===== src/rtl/uart_tx_framer.sv =====
// uart_tx_framer: packetizer in front of a byte-wide UART transmitter.
// Captures one result word plus a flag byte and emits the packet
//   SYNC_BYTE, flags, data bytes MSB-first, XOR checksum (flags ^ data bytes)
// one byte at a time through the transmitter's tx_start/tx_busy handshake.
module uart_tx_framer #(
    parameter int          DATA_BYTES = 2,
    parameter logic [7:0]  SYNC_BYTE  = 8'hA5
) (
    input  logic                      clk_i,
    input  logic                      rst_i,
    input  logic                      res_valid_i,
    output logic                      res_ready_o,
    input  logic [8*DATA_BYTES-1:0]   res_data_i,
    input  logic [7:0]                res_flags_i,
    output logic [7:0]                tx_data_o,
    output logic                      tx_start_o,
    input  logic                      tx_busy_i,
    output logic                      busy_o,
    output logic                      pkt_done_o
);

    localparam int PKT_LEN = DATA_BYTES + 3;
    localparam int IDX_W   = $clog2(PKT_LEN);

    localparam logic [IDX_W-1:0] IDX_SYNC  = IDX_W'(0);
    localparam logic [IDX_W-1:0] IDX_FLAGS = IDX_W'(1);
    localparam logic [IDX_W-1:0] IDX_LAST  = IDX_W'(PKT_LEN - 1);
    localparam logic [IDX_W-1:0] IDX_ONE   = IDX_W'(1);

    typedef enum logic [2:0] {
        ST_IDLE    = 3'd0,
        ST_SEND    = 3'd1,
        ST_WAIT_HI = 3'd2,
        ST_WAIT_LO = 3'd3,
        ST_DONE    = 3'd4
    } state_t;

    state_t                    state_q;
    logic [IDX_W-1:0]          idx_q;
    logic [8*DATA_BYTES-1:0]   data_q;
    logic [7:0]                flags_q;
    logic [7:0]                csum_q;
    logic [7:0]                tx_data_q;
    logic                      tx_start_q;
    logic                      pkt_done_q;
    logic                      ready_q;

    logic [7:0]                csum_d;
    logic [7:0]                data_byte_s;
    logic [7:0]                byte_d;

    // XOR of the flag byte and every result byte; the sync byte is not covered.
    function automatic logic [7:0] xor_checksum(
        input logic [7:0]              flags,
        input logic [8*DATA_BYTES-1:0] data
    );
        logic [7:0] acc;
        acc = flags;
        for (int k = 0; k < DATA_BYTES; k++) begin
            acc = acc ^ data[8*k +: 8];
        end
        return acc;
    endfunction

    // Checksum of the word currently offered, captured together with it.
    always_comb begin
        csum_d = xor_checksum(res_flags_i, res_data_i);
    end

    // Select the packet byte addressed by idx_q (data bytes go out MSB first).
    always_comb begin
        data_byte_s = 8'h00;
        for (int k = 0; k < DATA_BYTES; k++) begin
            data_byte_s = (idx_q == IDX_W'(k + 2)) ? data_q[8*(DATA_BYTES-1-k) +: 8]
                                                   : data_byte_s;
        end
        byte_d = (idx_q == IDX_SYNC)  ? SYNC_BYTE :
                 (idx_q == IDX_FLAGS) ? flags_q   :
                 (idx_q == IDX_LAST)  ? csum_q    : data_byte_s;
    end

    // Packet FSM: capture, per-byte start/busy handshake, completion pulse.
    always_ff @(posedge clk_i or posedge rst_i) begin
        if (rst_i) begin
            state_q    <= ST_IDLE;
            ready_q    <= 1'b1;
            idx_q      <= IDX_SYNC;
            data_q     <= '0;
            flags_q    <= 8'h00;
            csum_q     <= 8'h00;
            tx_data_q  <= 8'h00;
            tx_start_q <= 1'b0;
            pkt_done_q <= 1'b0;
        end else begin
            // Both strobes are single-cycle unless a state below raises them.
            tx_start_q <= 1'b0;
            pkt_done_q <= 1'b0;
            case (state_q)
                ST_IDLE: begin
                    if (res_valid_i) begin
                        data_q  <= res_data_i;
                        flags_q <= res_flags_i;
                        csum_q  <= csum_d;
                        idx_q   <= IDX_SYNC;
                        ready_q <= 1'b0;
                        state_q <= ST_SEND;
                    end else begin
                        state_q <= ST_IDLE;
                    end
                end
                ST_SEND: begin
                    // A transmitter still busy for someone else just delays us.
                    if (!tx_busy_i) begin
                        tx_data_q  <= byte_d;
                        tx_start_q <= 1'b1;
                        state_q    <= ST_WAIT_HI;
                    end else begin
                        state_q <= ST_SEND;
                    end
                end
                ST_WAIT_HI: begin
                    if (tx_busy_i) begin
                        state_q <= ST_WAIT_LO;
                    end else begin
                        state_q <= ST_WAIT_HI;
                    end
                end
                ST_WAIT_LO: begin
                    if (!tx_busy_i) begin
                        if (idx_q == IDX_LAST) begin
                            pkt_done_q <= 1'b1;
                            state_q    <= ST_DONE;
                        end else begin
                            idx_q   <= idx_q + IDX_ONE;
                            state_q <= ST_SEND;
                        end
                    end else begin
                        state_q <= ST_WAIT_LO;
                    end
                end
                ST_DONE: begin
                    ready_q <= 1'b1;
                    state_q <= ST_IDLE;
                end
                default: begin
                    ready_q <= 1'b1;
                    idx_q   <= IDX_SYNC;
                    state_q <= ST_IDLE;
                end
            endcase
        end
    end

    assign res_ready_o = ready_q;
    assign busy_o      = ~ready_q;
    assign tx_data_o   = tx_data_q;
    assign tx_start_o  = tx_start_q;
    assign pkt_done_o  = pkt_done_q;

endmodule


===== config.mk =====
export PLATFORM = asap7
export DESIGN_NAME = uart_tx_framer
export DESIGN_NICKNAME = d
export VERILOG_FILES = /design/src/rtl/uart_tx_framer.sv
export SDC_FILE = /design/constraint.sdc
export NUM_CORES = 1
export LEC_CHECK = 0
export BUFFER_PORTS_ARGS = -buffer_cell BUFx2_ASAP7_75t_R
export CELL_PAD_IN_SITES_DETAIL_PLACEMENT = 1
export CELL_PAD_IN_SITES_GLOBAL_PLACEMENT = 2
export CORE_UTILIZATION = 44
export CORNER = TC
export CTS_BUF_LIST = BUFx2_ASAP7_75t_R
export DETAILED_ROUTE_END_ITERATION = 12
export GPL_ROUTABILITY_DRIVEN = 0
export PLACE_DENSITY = 0.89
export SYNTH_ARGS = -nofsm -noshare
export SYNTH_HDL_FRONTEND = slang
export SYNTH_SLANG_ARGS = --single-unit

===== constraint.sdc =====
# times in ps, capacitances in fF
create_clock -name clk_i -period 365 [get_ports clk_i]
set_input_delay 73 -clock clk_i [delete_from_list [all_inputs] [get_ports clk_i]]
set_output_delay 73 -clock clk_i [all_outputs]
set_load 5 [all_outputs]

==> results of run 1 <==
[through the flow]
step           area (sq um)   util  hold slack, ps  total power (uW)  cells
2_1_floorplan          39.9      -            55.2               663    298
3_3_place_gp           44.0  0.519            58.3               712    396
3_5_place_dp           44.0  0.519            58.4               715    396
4_1_cts                44.5  0.525            28.8               780    404
5_1_grt                44.5  0.525            25.7               806    404
6_report               44.5  0.525            30.8               775    404
[metal layers]
layer	up-vias	part of all wire	track usage
M7	-	0	0
M6	0	0	0
M5	0	0.035	0.0235
M4	28	0.064	0.0197
M3	99	0.48	0.144
M2	1394	0.41	0.176
M1	955	-	-
[Yosys cell counts (all sizes together), types with 2 or more instances]
cell type,count
DFFASRHQN,48
OA21,31
NAND2,29
AO21,26
INV,20
XNOR2,17
BUF,16
OR3,15
AND2,10
NOR2,10
OA211,7
AOI22,5
AND3,3
AND4,3
OR4,3
AOI21,2
[flip-flops by register name, summed over array words and instances, names as in the netlist, 2 cells and up]
signal and count:
idx_q 3, flags_q 8, data_q 16, csum_q 8, tx_data_o 8, state_q 2
[power by group through the flow]
stage | Sequential [uW] | Clock (uW) | Combinational [uW]
after floorplan | 312 | 0 | 350
after global placement | 328 | 0 | 384
after detailed placement | 328 | 0 | 386
after CTS | 322 | 69.7 | 388
after global routing | 327 | 73.7 | 405
final | 322 | 68.0 | 385
[area by class of cell]
class	count	area (sq um)
fill	577	40.2
sequential	48	18.2
multi-input combinational	166	17.2
timing repair buffer	46	3.51
tie	48	2.10
tap	68	1.98
inverter	20	0.962
clock buffer	5	0.365
clock inverter	3	0.190
[worst max path at each step]
| stage | startpoint | endpoint | slack [ps] | depth (start not counted) |
|---|---|---|---|---|
| global route | pkt_done_o | pkt_done_o | 56 | 2 |
| global placement | idx_q[1] | tx_data_o[6] | 97 | 4 |
| floorplan | rst_i | res_ready_o | 107 | 1 |
| finish | pkt_done_o | pkt_done_o | 69 | 2 |
| detailed placement | idx_q[1] | tx_data_o[6] | 93 | 4 |
| CTS | pkt_done_o | pkt_done_o | 65 | 2 |
[kinds of logic (layout without fill, tap and decap cells)]
| family | count (synthesis) | in the layout | share of synthesized area |
|---|---|---|---|
| DFF | 48 | 48 | 0.480 |
| adders and majority gates | 1 | 1 | 0.00346 |
| and+or+nand+nor | 74 | 74 | 0.176 |
| buffers and inverters | 36 | 74 | 0.0639 |
| AOI/OAI and AO/OA | 74 | 74 | 0.203 |
| other | 1 | 48 | 0.00115 |
| xor gates and xnor gates | 17 | 17 | 0.0720 |
[worst register-to-register path, stage by stage, from the launching register on]
cell and delay [ps]:
DFFASRHQNx1 105, INVx1 61, OR4x1 49, OA211x2 39
AOI21x1 12
==> reports/results.ini, run 1 <==
[worst_setup_path]
worstPathMaxFanout = 9
critPathTopFamily = flip-flops
r2r-end = tx_data_o[3]
crit_chain = INVx1, BUFx2
critPathRequiredTime_ps = 292
worst_setup_path_end_kind = output port
path_buf_inv = 2
reg2reg_depth = 4
r2r_setup_slack_ps = 84
cp.arrival_ps = 223
worstSetupPathType = flop to output port
max_stage_delay_ps = 97
rr_startpoint = idx_q[1]
slowest_stage = DFFASRHQNx1
startpoint_type = flop

[pwr]
p_int_uw = 475
p_switching_uw = 300
netSwitchingFraction = 0.386
p_clk_frac = 0.088
power_leakage_uw = 0.0288
power.density_nw_per_um2 = 17400
sequentialPowerShare = 0.415
combPwrFrac = 0.497
vdd_drop_max_mv = 3.63

[final_layout]
fin_nets = 363
layout_common_cells = DFFASRHQNx1, TIEHIx1, BUFx2
antennaDiodeCount = 0
drive_above_1_share = 0.372
area_growth_pct = 17.6

[sta]
period_needed_ps = 296
rsz0062_at_grt = no
worst_slack_ps = 68.8
finalMaxSlewViolations = 0
period_share = 0.812
tightest_slew_ps = 148
hold_viol = 0
slew_headroom = 0.537
fin_tns_setup_ps = 0
max_freq_mhz = 3380
skew_ps = 6.32
finalSetupViolCount = 0

[floorplan]
io_pins = 40
start_util = 0.447
core_sq_um = 84.8
die_w_microns = 11.3
die-area_sq_um = 127
chipHeight_microns = 11.3
rows = 34

[place]
portBuffers = 39
pre_cts_slack_ps = 93.1
dp_hpwl_microns = 523

[cts]
clk_latency_ps = 57
path_clk_slew_ps = 46
post-cts-setup-buffers = 0
cts_root_buf = BUFx2
ctsHtreeMaxLevel = 2
cts_tree = done
clockBufferDepth = 2
cts_made_buffers = 5
cts_resized = 0
ctsHoldBuffers = 0
cts_num_sinks = 48

[min_path]
hold_path.class = input pin to flop
hold_depth = 2
min_from = res_data_i[9]
whs_endpoint = data_q[9]

[yosys]
yosys.area.top_type_share = 0.480
ys_seq_elements = 48
synthesis.area_sq_um = 37.9
synth_warnings = 1
synth_area_leaders = DFFASRHQNx1, OA21x2, XNOR2x2
avgSynthCellArea_sq_um = 0.151
synth_cells = 251
ys.flop_type = DFFASRHQNx1
ys_types = 27
synth_top_area_cell = DFFASRHQNx1
async_reset_ff_frac = 1.00
ys_seq_area_frac = 0.480

[drt]
wl_m3_microns = 350
drt_first_pass_iters = 3
wl_per_cell_microns = 1.79
ant_nets = 0
wl_m4_microns = 46
drc = 0
wl_microns = 722
initialDrtViolationCount = 82
num_vias = 2476
vias_per_cell = 6.13
m2_length_microns = 298

[global_routing]
grt_usage = 0.0739
grt_max_degree = 49
first_global_vias = 2449
grt_pass1_wl_microns = 1190
grt-ovfl-total = 0

[flow_run]
maxCapViolations = 0

[status]
outcome = complete, no violations

Note: power is estimated with default switching activity, not from simulation.
==> run 2: changes to the inputs <==
--- a/config.mk
+++ b/config.mk
@@ -8,12 +8,12 @@
 export BUFFER_PORTS_ARGS = -buffer_cell BUFx2_ASAP7_75t_R
 export CELL_PAD_IN_SITES_DETAIL_PLACEMENT = 1
 export CELL_PAD_IN_SITES_GLOBAL_PLACEMENT = 2
-export CORE_UTILIZATION = 44
+export CORE_UTILIZATION = 41
 export CORNER = TC
 export CTS_BUF_LIST = BUFx2_ASAP7_75t_R
 export DETAILED_ROUTE_END_ITERATION = 12
 export GPL_ROUTABILITY_DRIVEN = 0
-export PLACE_DENSITY = 0.89
+export PLACE_DENSITY = 0.84
 export SYNTH_ARGS = -nofsm -noshare
 export SYNTH_HDL_FRONTEND = slang
 export SYNTH_SLANG_ARGS = --single-unit
==> constraint.sdc (replaced) <==
# times in ps, capacitances in fF
create_clock -name clk_i -period 300 [get_ports clk_i]
set_input_delay 60 -clock clk_i [delete_from_list [all_inputs] [get_ports clk_i]]
set_output_delay 60 -clock clk_i [all_outputs]
set_load 5 [all_outputs]
==> run 2 against run 1 <==
Net effect: final area up 0.88%; sequential power up 20%; via count up 2.6%; clock power up 24%; total power up 23%; critical path depth up 1; clock skew down 0.10 ps; sequential share of layout area down 0.36 points; utilization down 2.8 points; combinational power up 25%; non-clock buffer count up 3; final cell count up 1.2%; critical path type unchanged; largest power group unchanged.
==> reports/results.ini, run 2 (synthesis gave the netlist of run 1 again) <==
[status]
outcome = complete, no violations  ; unchanged

[sta]
rsz0062_at_grt = no  ; unchanged
slew_headroom = 0.684  ; was 0.537
max_freq_mhz = 3520
hold_viol = 0  ; unchanged
period_share = 0.948
tightest_slew_ps = 101  ; was 148 ps
fin_tns_setup_ps = 0  ; unchanged
finalSetupViolCount = 0  ; unchanged
skew_ps = 6.22  ; was 6.32 ps
period_needed_ps = 284
finalMaxSlewViolations = 0  ; unchanged

[floorplan]
chipHeight_microns = 11.6  ; was 11.3 microns
die_w_microns = 11.6  ; was 11.3 microns
die-area_sq_um = 135  ; was 127 sq um
io_pins = 40  ; unchanged
start_util = 0.419  ; was 0.447
core_sq_um = 90.3  ; was 84.8 sq um
rows = 35  ; was 34

[drt]
drt_first_pass_iters = 2  ; was 3
vias_per_cell = 6.21  ; was 6.13
wl_microns = 725  ; was 722 microns
wl_per_cell_microns = 1.77  ; was 1.79 microns
num_vias = 2541  ; was 2476
ant_nets = 0  ; unchanged
drc = 0  ; unchanged
initialDrtViolationCount = 35  ; was 82

[final_layout]
regArea_sq_um = 18.2  ; unchanged
multi_input_area_sq_um = 17.2  ; unchanged
finalInstanceArea_sq_um = 44.9  ; was 44.5 sq um
fin_nets = 366  ; was 363
layout_common_cells = DFFASRHQNx1, TIEHIx1, BUFx2  ; unchanged
largest_reg_flops = 16  ; unchanged
drive_above_1_share = 0.378  ; was 0.372
fillers = 611  ; was 577
area_growth_pct = 18.6  ; was 17.6%
antennaDiodeCount = 0  ; unchanged
top_register = data_q  ; unchanged

[place]
dp_hpwl_microns = 545  ; was 523 microns
place_area_sq_um = 44.4  ; was 44.0 sq um
portBuffers = 39  ; unchanged

[cts]
clk_latency_ps = 57  ; about the same
cts_made_buffers = 5  ; unchanged
cts_tree = done  ; unchanged
path_clk_slew_ps = 43  ; was 46 ps
clockBufferDepth = 2  ; unchanged
ctsHoldBuffers = 0  ; unchanged
cts_root_buf = BUFx2  ; unchanged
cts_resized = 0  ; unchanged
cts_num_sinks = 48  ; unchanged
ctsHtreeMaxLevel = 2  ; unchanged
post-cts-setup-buffers = 0  ; unchanged

[worst_setup_path]
path_buf_inv = 3  ; was 2
reg2reg_depth = 5  ; was 4
max_stage_delay_ps = 83  ; was 97 ps
crit_chain = BUFx3, INVx1, BUFx2  ; was INVx1, BUFx2
worstPathMaxFanout = 5  ; was 9
startpoint_type = flop  ; unchanged
r2r_setup_slack_ps = 36  ; was 84 ps
rr_startpoint = state_q[1]  ; was idx_q[1]
worst_setup_path_end_kind = output port  ; unchanged
critPathTopFamily = flip-flops  ; unchanged
cp.arrival_ps = 224  ; was 223 ps
slowest_stage = DFFASRHQNx1  ; unchanged
r2r-end = data_q[15]  ; was tx_data_o[3]
critPathRequiredTime_ps = 240  ; was 292 ps
worstSetupPathType = flop to output port  ; unchanged

[pwr]
power.density_nw_per_um2 = 21200  ; was 17400 nW/um^2
power_leakage_uw = 0.0294  ; was 0.0288 uW
vdd_drop_max_mv = 5.07  ; was 3.63 mV

[global_routing]
grt_usage = 0.0685  ; was 0.0739
first_global_vias = 2557  ; was 2449
grt_max_degree = 42  ; was 49
grt-ovfl-total = 0  ; unchanged
grt_pass1_wl_microns = 1210  ; was 1190 microns

[flow_run]
maxCapViolations = 0  ; unchanged

[min_path]
hold_path.class = input pin to async pin  ; was input pin to flop

[run 2: layout make-up]
class	count	area share
Sequential cell	48	0.405
Multi-Input combinational cell	166	0.383
Timing Repair Buffer	49	0.0854
Tie cell	48	0.0467
Tap cell	70	0.0454
Inverter	20	0.0214
Clock buffer	7	0.0114
Clock inverter	1	0.00130
[run 2: power by group]
part	switching, uW	leakage [uW]	total, uW	internal [uW]
clock network	59.6	0.000529	84.1	24.5
registers	69.1	0.00874	386	316
logic	235	0.0201	482	247
total	364	0.0294	952	588
[run 2: how the worst max path moves through the flow]
stage | cells past startpoint | startpoint | slack (ps) | endpoint
after floorplan | 1 | rst_i | 55 | res_ready_o
after global placement | 5 | state_q[1] | 50 | tx_data_o[0]
after detailed placement | 5 | state_q[1] | 47 | tx_data_o[1]
after CTS | 3 | pkt_done_o | 15 | pkt_done_o
after global routing | 3 | pkt_done_o | 7 | pkt_done_o
final | 3 | pkt_done_o | 16 | pkt_done_o
[run 2: metrics by stage]
stage | hold slack [ps] | setup slack [ps] | std cells | total power, uW | util
6_report | 13.4 | 15.6 | 409 | 952 | 0.497
5_1_grt | 13.9 | 6.53 | 409 | 988 | 0.497
4_1_cts | 15.1 | 14.9 | 409 | 957 | 0.497
3_5_place_dp | 57.8 | 47.4 | 401 | 878 | 0.491
3_3_place_gp | 56.8 | 50.5 | 401 | 872 | 0.491
2_1_floorplan | 55.2 | 55.4 | 298 | 806 | -
[run 2: metal layers]
layer	wire (microns)	vias to the layer above	track usage
M3	358	124	0.140
M1	-	961	-
M6	0	0	0
M5	23	0	0.0193
M4	55	27	0.0219
M7	0	-	0
M2	288	1429	0.154
==> run 3: changes to the inputs <==
--- a/config.mk
+++ b/config.mk
@@ -5,6 +5,7 @@
 export SDC_FILE = /design/constraint.sdc
 export NUM_CORES = 1
 export LEC_CHECK = 0
+export ABC_AREA = 1
 export BUFFER_PORTS_ARGS = -buffer_cell BUFx2_ASAP7_75t_R
 export CELL_PAD_IN_SITES_DETAIL_PLACEMENT = 1
 export CELL_PAD_IN_SITES_GLOBAL_PLACEMENT = 2
==> run 3 against run 2 <==
Net effect: die area rose by 8.0%; highest routed layer unchanged; sequential share of layout area fell by 3.0 points; clock power fell by 2.5%; first-iteration DRC count rose by 20%; final cell count rose by 9.5%; critical path type is now flop to flop; critical endpoint is now data_q[2]; clock-buffer cell count fell by 2; largest power group unchanged; worst setup slack got worse by 2.8 ps.
==> reports/results.ini, run 3 <==
[place]
place_area_sq_um = 47.9  ; was 44.4 sq um
dp_hpwl_microns = 596  ; was 545 microns
portBuffers = 39  ; unchanged

[sta]
worst_hold_slack_ps = 12.8  ; was 13.4 ps
finalSetupViolCount = 0  ; unchanged
slew_headroom = 0.711  ; was 0.684
period_needed_ps = 287  ; was 284 ps
rsz0062_at_grt = no  ; unchanged
max_freq_mhz = 3480  ; was 3520 MHz
period_share = 0.957  ; was 0.948
skew_ps = 5.68  ; was 6.22 ps
finalMaxSlewViolations = 0  ; unchanged
tightest_slew_ps = 92.3  ; was 101 ps
fin_tns_setup_ps = 0  ; unchanged
hold_viol = 0  ; unchanged

[cts]
ctsHtreeMaxLevel = 2  ; unchanged
cts_num_sinks = 48  ; unchanged
path_clk_slew_ps = 43  ; about the same
clockBufferDepth = 2  ; unchanged
cts_tree = done  ; unchanged
cts_root_buf = BUFx2  ; unchanged
clk_latency_ps = 58  ; was 57 ps
cts_resized = 0  ; unchanged
post-cts-setup-buffers = 0  ; unchanged
ctsHoldBuffers = 0  ; unchanged
cts_made_buffers = 5  ; unchanged

[final_layout]
largest_reg_flops = 16  ; unchanged
fin_nets = 403  ; was 366
finalInstanceArea_sq_um = 48.5  ; was 44.9 sq um
antennaDiodeCount = 0  ; unchanged
final_util = 0.499  ; was 0.497
area_growth_pct = 16.7  ; was 18.6%
fillers = 695  ; was 611
drive_above_1_share = 0.340  ; was 0.378
top_register = data_q  ; unchanged
layout_common_cells = DFFASRHQNx1, TIEHIx1, BUFx2  ; unchanged

[yosys]
synth_most_common_cell = DFFASRHQNx1  ; unchanged
async_reset_ff_frac = 1.00  ; unchanged
ys_types = 27  ; unchanged
ys_seq_elements = 48  ; unchanged
synth_common_cells = DFFASRHQNx1, INVx1, NOR2x1  ; was DFFASRHQNx1, OA21x2, NAND2x1
synth_xor_area_frac = 0.0618  ; was 0.0720
synth-simple-area-share = 0.267  ; was 0.176
ys_seq_area_frac = 0.438  ; was 0.480
synth_area_leaders = DFFASRHQNx1, NOR2x1, XOR2x2  ; was DFFASRHQNx1, OA21x2, XNOR2x2
synth_compound_area_frac = 0.151  ; was 0.203
synth_top_area_cell = DFFASRHQNx1  ; unchanged
synth_warnings = 1  ; unchanged
synth_cells = 287  ; was 251
yosys.area.top_type_share = 0.438  ; was 0.480
synth_comb_area_leader = simple AND/OR/NAND/NOR gates  ; was compound AO/OA/AOI/OAI gates
synth_adder_area_share = 0  ; was 0.00346
synthesis.area_sq_um = 41.6  ; was 37.9 sq um
ys.flop_type = DFFASRHQNx1  ; unchanged
avgSynthCellArea_sq_um = 0.145  ; was 0.151 sq um

[drt]
wl_microns = 769  ; was 725 microns
drc = 0  ; unchanged
num_vias = 2589  ; was 2541
vias_per_cell = 5.78  ; was 6.21
wl_per_cell_microns = 1.72  ; was 1.77 microns
drt_first_pass_iters = 3  ; was 2
ant_nets = 0  ; unchanged
initialDrtViolationCount = 42  ; was 35

[worst_setup_path]
startpoint_type = flop  ; unchanged
max_stage_delay_ps = 98  ; was 83 ps
endpoint = data_q[2]  ; was pkt_done_o
critPathRequiredTime_ps = 343  ; was 240 ps
crit_chain = INVx4, NOR2x2, NAND2x2, INVx4, NOR2x1, AO21x2  ; was BUFx3, INVx1, BUFx2
reg2reg_depth = 6  ; was 5
critPathTopFamily = flip-flops  ; unchanged
slowest_stage = DFFASRHQNx1  ; unchanged
cp-startpoint = pkt_done_o  ; unchanged
worst_setup_path_end_kind = flop  ; was output port
r2r-end = data_q[2]  ; was data_q[15]
worstPathMaxFanout = 32  ; was 5
rr_startpoint = pkt_done_o  ; was state_q[1]
path_buf_inv = 2  ; was 3
r2r_setup_slack_ps = 13  ; was 36 ps
worstSetupPathType = flop to flop  ; was flop to output port
cp_num_cells = 6  ; was 3
cp.arrival_ps = 331  ; was 224 ps
cpMostUsedCell = INVx4

[pwr]
netSwitchingFraction = 0.419  ; was 0.383
vdd_drop_max_mv = 3.84  ; was 5.07 mV
power.density_nw_per_um2 = 18600  ; was 21200 nW/um^2
p_switching_uw = 378  ; was 364 uW
p_int_uw = 524  ; was 588 uW
combPwrFrac = 0.513  ; was 0.507
power_leakage_uw = 0.0311  ; was 0.0294 uW
p_total_uw = 902  ; was 952 uW
sequentialPowerShare = 0.397  ; was 0.405
p_clk_frac = 0.091  ; was 0.088

[min_path]
hold_path.class = input pin to flop  ; was input pin to async pin

[global_routing]
grt_max_degree = 49  ; was 42
grt-ovfl-total = 0  ; unchanged
grt_usage = 0.0677  ; was 0.0685
grt_pass1_wl_microns = 1290  ; was 1210 microns
first_global_vias = 2691  ; was 2557

[floorplan]
core_sq_um = 97.1  ; was 90.3 sq um
die-area_sq_um = 146  ; was 135 sq um
die_w_microns = 12.1  ; was 11.6 microns
chipHeight_microns = 12.1  ; was 11.6 microns
rows = 36  ; was 35
start_util = 0.428  ; was 0.419
io_pins = 40  ; unchanged

[status]
outcome = complete, no violations  ; unchanged

[flow_run]
maxCapViolations = 0  ; unchanged

-- run 3: cell count changes in the layout (fill, tap and decap cells not counted), sizes merged, moves of 7 or more --
cell | before | now
NOR3 | 0 | 9
XOR2 | 0 | 16
OR3 | 15 | 1
OA211 | 7 | 0
AOI21 | 2 | 10
NOR2 | 10 | 39
XNOR2 | 17 | 0
INV | 21 | 45
OA21 | 31 | 5
AND3 | 3 | 17
AO21 | 26 | 34
AND2 | 10 | 17
NAND2 | 29 | 15
-- run 3: through the flow --
| stage | instances | setup slack (ps) |
|---|---|---|
| 2_1_floorplan | 334 | 52.2 |
| 3_3_place_gp | 440 | 27.5 |
| 3_5_place_dp | 440 | 21.7 |
| 4_1_cts | 448 | 13.5 |
| 5_1_grt | 448 | 2.65 |
| 6_report | 448 | 12.8 |
-- run 3: area by class of cell --
type                    instances  area (sq um)  area share
well taps                      72          2.10      0.0433
flip-flops and latches         48          18.2       0.375
multi-input cells             183          20.0       0.412
tie cells                      48          2.10      0.0433
clock inverters                 3         0.190     0.00391
inverters                      42          1.97      0.0406
clock buffers                   5         0.365     0.00752
repair buffers                 47          3.60      0.0743
-- run 3: worst min-delay path by stage --
stage	startpoint	end	slack (ps)	cells past startpoint
4_1_cts	tx_busy_i	pkt_done_o	13	2
3_5_place_dp	data_q[15]	data_q[15]	70	2
2_1_floorplan	tx_busy_i	pkt_done_o	57	1
6_report	tx_busy_i	pkt_done_o	13	2
3_3_place_gp	data_q[15]	data_q[15]	70	2
5_1_grt	tx_busy_i	pkt_done_o	11	2
-- run 3: metal layers --
metal	wire (microns)	GRT usage
M2	303	0.149
M3	399	0.143
M4	40	0.0160
M5	25	0.0205
M6	0	0
M7	0	0
-- run 3: worst register-to-register path, stage delays in order, from the launching register on --
cell and delay [ps]:
DFFASRHQNx1 98, INVx4 23, NOR2x2 19, NAND2x2 38
INVx4 50, NOR2x1 26, AO21x2 20
-- run 3: power by group through the flow --
stage / sequential, uW / clock [uW] / combinational [uW]
2_1_floorplan: 357 / 0 / 411
3_3_place_gp: 365 / 0 / 461
3_5_place_dp: 366 / 0 / 467
4_1_cts: 359 / 82.8 / 468
5_1_grt: 363 / 87.7 / 489
6_report: 358 / 82.0 / 462
-- run 3: kinds of logic (layout without fill, tap and decap cells) --
logic type	after synthesis	after routing
flops	48	48
simple gates	109	109
other cells	1	48
buf+inv	55	97
compound gates	58	58
xor+xnor	16	16
